$ cat src/rtl/twos_comp_seq_pkg.sv
// twos_comp_seq_pkg: shared width default and FSM state encoding for the serial negator
package twos_comp_seq_pkg;

    localparam int TC_WIDTH = 12;

    typedef enum logic [1:0] {
        IDLE  = 2'd0,
        SHIFT = 2'd1,
        DONE  = 2'd2
    } state_t;

endpackage

$ cat src/rtl/jk_flag.sv
// jk_flag: JK flip-flop with synchronous active-high reset
module jk_flag (
    input  logic clk,
    input  logic rst,
    input  logic j,
    input  logic k,
    output logic q
);

    always_ff @(posedge clk)
        if (rst) q <= 1'b0;
        else     q <= (j & ~q) | (~k & q);

endmodule

$ cat src/rtl/twos_comp_seq.sv
// twos_comp_seq: bit-serial two's complement negation, LSB first, one bit per clock
module twos_comp_seq
    import twos_comp_seq_pkg::*;
#(
    parameter int WIDTH = TC_WIDTH
) (
    input  logic             t_clk,
    input  logic             t_rst,
    input  logic             start,
    input  logic [WIDTH-1:0] x,
    output logic             busy,
    output logic             done,
    output logic [WIDTH-1:0] o,
    output logic             ovf
);

    localparam int CW = $clog2(WIDTH + 1);

    state_t           state, state_n;
    logic [WIDTH-1:0] sr, res, res_n;
    logic [CW-1:0]    cnt;
    logic             seen, load, last, in_shift;

    assign in_shift = state == SHIFT;
    assign load     = state == IDLE && start;
    assign last     = in_shift && cnt == CW'(WIDTH - 1);
    // bits up to and including the first 1 pass through; later bits invert
    assign res_n    = {sr[0] ^ seen, res[WIDTH-1:1]};
    assign busy     = in_shift;
    assign done     = state == DONE;

    jk_flag u_seen (
        .clk (t_clk),
        .rst (t_rst | load),
        .j   (in_shift & sr[0]),
        .k   (1'b0),
        .q   (seen)
    );

    always_comb begin
        state_n = state;
        state_n = state == IDLE  ? (start ? SHIFT : IDLE) :
                  state == SHIFT ? (last ? DONE : SHIFT) : IDLE;
    end

    always_ff @(posedge t_clk) begin
        if (t_rst) begin
            state <= IDLE;
            sr    <= '0;
            res   <= '0;
            cnt   <= '0;
            o     <= '0;
            ovf   <= 1'b0;
        end else begin
            state <= state_n;
            if (load) begin
                sr  <= x;
                res <= '0;
                cnt <= '0;
            end else if (in_shift) begin
                sr  <= sr >> 1;
                res <= res_n;
                cnt <= cnt + 1'b1;
            end
            // only the most negative operand negates to itself with MSB set alone
            if (last) begin
                o   <= res_n;
                ovf <= res_n == {1'b1, {(WIDTH-1){1'b0}}};
            end
        end
    end

endmodule
$ cat config.mk
export PLATFORM = asap7
export DESIGN_NAME = twos_comp_seq
export DESIGN_NICKNAME = d
export VERILOG_FILES = /design/src/rtl/twos_comp_seq_pkg.sv /design/src/rtl/jk_flag.sv /design/src/rtl/twos_comp_seq.sv
export SDC_FILE = /design/constraint.sdc
export NUM_CORES = 1
export LEC_CHECK = 0
export ABC_AREA = 1
export BUFFER_PORTS_ARGS = -buffer_cell BUFx4_ASAP7_75t_R
export CAP_MARGIN = 20
export CORE_MARGIN = 3
export CORE_UTILIZATION = 45
export CORNER = TC
export CTS_CLUSTER_DIAMETER = 30
export CTS_CLUSTER_SIZE = 8
export DETAILED_ROUTE_END_ITERATION = 7
export GPL_TIMING_DRIVEN = 0
export PLACE_DENSITY_LB_ADDON = 0.15
export SYNTH_ARGS = -nofsm -noshare
export SYNTH_HDL_FRONTEND = slang
export SYNTH_SLANG_ARGS = --single-unit
$ cat constraint.sdc
# times in ps, capacitances in fF
create_clock -name t_clk -period 310 [get_ports t_clk]
set_input_delay 62 -clock t_clk [delete_from_list [all_inputs] [get_ports t_clk]]
set_output_delay 62 -clock t_clk [all_outputs]
set_load 2 [all_outputs]
; Word level (Yosys, flattened, before mapping)
; Cells that the tools add are included.
[word_totals]
in_bits = 15
reg_bits = 44
output_inout_bits = 15
[op_classes]
n_reduce_logical = 5
n_bitwise = 6
n_mux = 6
n_eq_ne = 4
addsub = 1
[op_table]
columns = cell, count
row1 = $mux W12, 2
row2 = $eq A12 B12 Y1 const B, 1
row3 = $mux W2, 3
row4 = $add A4 B1 Y4 const B, 1
row5 = $eq A4 B4 Y1 const B, 1
row6 = $and A1 B1 Y1, 2
row7 = $eq A2 B1 Y1 const B, 1
row8 = $eq A2 B2 Y1 const B, 1
row9 = $logic_and A1 B1 Y1, 2
row10 = $logic_not A2 Y1, 1
row11 = $or A1 B1 Y1, 2
row12 = $reduce_bool A2 Y1, 1
row13 = $reduce_or A2 Y1, 1
row14 = $mux W1, 1
row15 = $not A1 Y1, 1
row16 = $xor A1 B1 Y1, 1

; Depth between registers and ports, before layout
; Gate-level depths: netlist of the first run.
[depth]
ltp_word = 5
depth_mapped = 7

; Hierarchy
; A second synthesis of the first run with hierarchy kept.
[hier_totals]
hier_cells = 233
area_unflattened_um2 = 30.472
[modules_own_cells]
columns = module, area_per_inst_um2, seq_area_each_um2, cells_per_inst, instances
row1 = twos_comp_seq, 29.597, 12.247, 226, 1
row2 = jk_flag, 0.875, 0.292, 7, 1

; Worst setup path before layout of the first run
; No wires, ideal clock.
[synth_timing]
kind = reg-to-output
start = reg state[0]
end = out busy
slack_ps = 75.8
path_stages_with_launch = 5
arrival_time_ps = 172.2
path_buffers = 1
cell_sequence = DFFHQNx1 -> INVx2 -> NAND2x2 -> INVx6 -> BUFx12f
[synth_between]
elab_chain_cells = 1
[synth_rtl]
columns = item, line
row1 = from (decl), twos_comp_seq.sv:19  ; state_t state, state_n;
row2 = from (signal assigned), twos_comp_seq.sv:55  ; state <= state_n;
row3 = $eq A2 B1 Y1, twos_comp_seq.sv:24  ; assign in_shift = state == SHIFT;
row4 = to (decl), twos_comp_seq.sv:11  ; output logic busy,
; Every way passes these cells.

; Final worst setup path of the first run
[layout_timing]
start = reg state[1]
end = out busy
; The elaborated chain is that of the path after synthesis.

==> results of run 1 <==
[what timing repair did]
item / in CTS / in global routing
hold endpoints to repair: 0 / 0
pin swaps: 0 / 1
setup buffers: 1 / 7
endpoints found under the setup margin: 1 / 1
resized for setup: 1 / 0
[registers in the layout, summed over array words and instances, names as in the netlist]
signal    flops
cnt           4
res          11
state         2
ovf           1
u_seen.q      1
sr           12
o            12
[placed cells by master, fill, tap and decap left out, drive strengths merged]
cell    netlist  routed
AND2          4       4
AOI211        1       1
NAND2        34      34
OA21         12      12
INV          33      33
AOI21        12      12
NOR3          2       2
NOR2         28      28
AOI22         2       2
AND3          3       3
BUF          12      56
OAI21        35      35
NAND3         4       4
DFFHQN       43      43
OR3           1       1
XNOR2         1       1
[critical path, cell delays in order (launching register included)]
cell      delay, ps
DFFHQNx1         59
BUFx6f           27
NAND2x2          25
INVx6            14
BUFx12f          21
BUFx4            28
[metal layers]
layer | vias up | GRT usage
M1 | 794 | -
M2 | 985 | 0.0779
M3 | 49 | 0.0531
M4 | 32 | 0.0173
M5 | 0 | 0.0155
M6 | 0 | 0
M7 | - | 0
[metrics by stage]
stage	cells	hold WS, ps	power, uW	utilization
2_1_floorplan	227	58.1	218	-
3_3_place_gp	313	62.6	228	0.547
3_5_place_dp	313	63.0	228	0.547
4_1_cts	322	17.6	306	0.559
5_1_grt	329	16.3	318	0.569
6_report	329	19.0	308	0.569
[worst paths after layout]
| path | slack [ps] | depth (start not counted) | start | endpoint |
|---|---|---|---|---|
| setup reg to reg | 87 | 6 | state[0] | o[5] |
| setup / recovery | 15 | 5 | state[1] | busy |
| hold / removal | 19 | 2 | t_rst | sr[0] |
| hold reg to reg | 57 | 1 | res[11] | o[10] |
[power by group]
group	switching [uW]	internal [uW]	leakage, uW
Sequential	3.83	169	0.00955
Clock	51.9	31.3	0.000682
Combinational	30.0	22.0	0.0228
Total	85.7	222	0.0330
[layout make-up]
cell class                      count  area [um2]  share of cell area
Inverter                           33        1.57              0.0434
Multi-Input combinational cell    139        14.8               0.407
Clock buffer                        8       0.671              0.0185
Buffer                             12        1.47              0.0405
Timing Repair Buffer               36        3.56              0.0980
Sequential cell                    43        12.6               0.346
Tap cell                           58        1.69              0.0466
[kinds of logic (layout without fill, tap and decap cells)]
kind of cell / Yosys count / count (layout) / synth area share
xor gates and xnor gates: 1 / 1 / 0.00528
and+or+nand+nor: 76 / 76 / 0.246
DFF: 43 / 43 / 0.413
AOI/OAI and AO/OA: 62 / 62 / 0.236
buffers and inverters: 45 / 89 / 0.100
==> flow_summary.yaml, run 1 <==
power:
  power_density_nw_per_um2: 8470
  ir_worst_vdd_mv: 2.45
  p_leak_uw: 0.0330
yosys:
  synthesis.instances: 227
  avgSynthCellArea_um2: 0.134
  async_reset_ff_frac: 0
  synthTopCellsByCount: "DFFHQNx1, OAI21x1, NAND2x1, INVx1, NOR2x1"
  synth_cell_types: 26
  yosysTopAreaCell: "DFFHQNx1"
  yosys_warnings: 1
  synth_ff_type: "DFFHQNx1"
  yosysMostFrequentCell: "DFFHQNx1"
  ys_seq_area_frac: 0.413
  syn_nets: 242
  synth_top_area_share: 0.413
  netlist_top_cells_area: "DFFHQNx1, OAI21x1, NAND2x1, NOR2x1, AOI21x1"
  netlist_area_um2: 30.4
  ys_ff_latch: 43
outcome:
  status: "finished clean"
drt:
  drt_iter0_drc: 42
  dr.pass1.iters: 2
  m3_length_um: 217
  vias_per_cell: 5.65
  wire_per_inst_um: 1.59
  maxUsedRoutingLayer: "M5"
  drc: 0
  antenna_left: 0
  drt-m2-wl_um: 233
  wl_m4_um: 37
  num_vias: 1860
  drt_wl_total_um: 524
die:
  core_um2: 63.8
  die_width_um: 14.2
  fp-row-count: 29
  dieHeight_um: 14.2
  num_io_pins: 30
  start_util: 0.476
  die-area_um2: 202
sta:
  max_clock_freq_mhz: 3380
  hold_viol: 0
  post-route-min-period_ps: 295
  worst_slack_ps: 14.5
  setup_viol: 0
  setup_tns_ps: 0
  rsz0062_at_grt: "no"
  fin_worst_skew_ps: 4.43
  max_slew.worst_pin.slew_ps: 66.7
  drv_slew: 0
  slew_headroom: 0.792
  fin_crit_sh: 0.953
placement:
  gp_congestion: 0.506
  numPortBuffers: 28
  place_hpwl_um: 402
  place_area_um2: 34.9
  dp_slack_ps: 35.4
cells_and_area:
  syn2layout_area_growth_pct: 19.5
  fin_nets: 285
  drive_gt1_frac: 0.299
  fillerInstances: 373
  final_cell_area_um2: 36.3
  antennaDiodeCount: 0
clock_tree:
  cts_tree: "done"
  htreeDepth: 2
  cts_root_buffer: "BUFx2"
  clkSinkCount: 43
  worstSkewPairLatency_ps: 55
  clk_pin_slew_worst_paths_ps: 38
  cts_hold_buf: 0
  cts_made_buffers: 5
  clockBufferDepth: 2
global_routing:
  grt_pass1_vias: 1692
  grt_max_degree: 13
  grtUsageTotal: 0.0332
  grt_overflow: 0
  grt_pass1_wl_um: 841
critical_path:
  arrival_ps: 233
  path_max_fanout: 10
  crit_path_end_kind: "output pin"
  critPathLaunchType: "register"
  worst-setup-path-type: "reg -> out"
  worstPathRequired_ps: 248
job:
  cap_violations: 0
min_path:
  hp-class: "in -> reg"
No activity file was read; power rests on OpenSTA's default activity.
==> run 2, diff against run 1 <==
SETUP_SLACK_MARGIN = 30.0   (was not set)
clock period = 380 ps   (was 310 ps; I/O delays follow)
==> run 2 against run 1 <==
- sequential power fell by 18%
- critical endpoint unchanged
- combinational power fell by 24%
- critical path depth did not move
- largest power group unchanged
- clock skew rose by 0.18 ps
- cell area fell by 1.7%
- highest routed layer unchanged
- worst setup slack improved by 35 ps
- register-to-register slack improved by 64 ps
- wire length fell by 1.3%
==> flow_summary.yaml, run 2 (synthesis gave the netlist of run 1 again) <==
power:
  pwr-share-clk: 0.272
  power_density_nw_per_um2: 6940
  p_sw_frac: 0.278
  seq_power_share: 0.569
  p_sw_uw: 69.0
  ir_worst_vdd_mv: 1.97
  p_leak_uw: 0.0322
  p_int_uw: 179
  power_frac_comb: 0.159
clock_tree:
  htreeDepth: 2
  cts_hold_buf: 0
  clockBufferDepth: 2
  clkSinkCount: 43
  cts_tree: "done"
  cts_root_buffer: "BUFx2"
  clk_pin_slew_worst_paths_ps: 38
  cts_made_buffers: 5
  worstSkewPairLatency_ps: 54
placement:
  dp_cells: 313
  numPortBuffers: 28
  gp_congestion: 0.506
  place_hpwl_um: 402
  dp_slack_ps: 91.4
die:
  dieHeight_um: 14.2
  fp-row-count: 29
  die-area_um2: 202
  core_um2: 63.8
  num_io_pins: 30
  start_util: 0.476
  die_width_um: 14.2
drt:
  num_vias: 1795
  drt_iter0_drc: 36
  dr.pass1.iters: 2
  wire_per_inst_um: 1.61
  antenna_left: 0
  drc: 0
  drt_wl_total_um: 517
  vias_per_cell: 5.57
cells_and_area:
  register_area_um2: 12.6
  final_cell_mix: "DFFHQNx1, OAI21x1, NAND2x1"
  stdcell_count: 322
  fin_nets: 278
  final_common_cell: "DFFHQNx1"
  syn2layout_area_growth_pct: 17.5
  drive_gt1_frac: 0.280
  fillerInstances: 369
  antennaDiodeCount: 0
  reg_top3: "o (12), sr (12), res (11)"
  multi_input_area_um2: 14.8
sta:
  drv_slew: 0
  hold_viol: 0
  fin_worst_skew_ps: 4.61
  rsz0062_at_grt: "no"
  max_clock_freq_mhz: 3020
  setup_viol: 0
  holdWs_ps: 33.2
  worst_slack_ps: 49.3
  slew_headroom: 0.792
  max_slew.worst_pin.slew_ps: 66.7
  setup_tns_ps: 0
  post-route-min-period_ps: 331
  fin_crit_sh: 0.870
job:
  cap_violations: 0
min_path:
  hp-class: "in -> reg"
global_routing:
  grt_use_m3: 0.0527
  grt_max_degree: 13
  grtUsageTotal: 0.0331
  grt_overflow: 0
  grt-busiest-layer: "M2"
  grt.m2_usage: 0.0778
  m4_usage: 0.0173
  grt_pass1_wl_um: 837
  grt_pass1_vias: 1684
critical_path:
  critPathLaunchType: "register"
  worst-setup-path-type: "reg -> out"
  path_max_fanout: 10
  crit_path_end_kind: "output pin"
  worstPathRequired_ps: 304
  arrival_ps: 255
outcome:
  status: "finished clean"
## run 2: cell types whose count changed in the layout (fill, tap and decap cells not counted)
cell	change
BUFx3	-7
## run 2: area by class of cell
type | instances | area share
Buffer | 12 | 0.0412
Clock buffer | 8 | 0.0188
Inverter | 33 | 0.0441
Multi-Input combinational cell | 139 | 0.414
Sequential cell | 43 | 0.352
Tap cell | 58 | 0.0474
Timing Repair Buffer | 29 | 0.0825
## run 2: per-layer routing
metal / wire length, um / share of wire / up-vias
M6: 0 / 0 / 0
M2: 231 / 0.45 / 930
M4: 38 / 0.074 / 32
M5: 35 / 0.068 / 0
M1: - / - / 780
M7: 0 / 0 / -
M3: 211 / 0.41 / 53
## run 2: through the flow
step            util  total power, uW  cell area, um2
2_1_floorplan      -              178            30.4
3_3_place_gp   0.547              186            34.9
3_5_place_dp   0.547              186            34.9
4_1_cts        0.558              250            35.6
5_1_grt        0.559              256            35.7
6_report       0.559              248            35.7
## run 2: power groups by stage
stage                     registers [uW]  logic (uW)  clock network (uW)
after floorplan                      147        31.0                   0
after global placement               147        38.8                   0
after detailed placement             147        38.9                   0
after CTS                            141        39.0                69.2
after global routing                 141        41.6                73.3
final                                141        39.3                67.5
## run 2: path summary, 6_finish.rpt
check,start,to,slack [ps],depth (start not counted)
max,state[0],busy,49,5
min,t_rst,sr[0],33,2
max reg2reg,state[0],o[6],151,6
min reg2reg,res[11],o[10],57,1
## run 2: critical path, cell delays in order (launching register included)
cell,delay (ps)
DFFHQNx2,75
INVx2,20
NAND2x2,30
INVx6,19
BUFx12f,24
BUFx4,28
## run 2: what timing repair did
item / 4_1_cts / 5_1_grt
setup endpoints to repair: 1 / 1
gates resized for setup: 1 / 0
setup buffers: 0 / 1
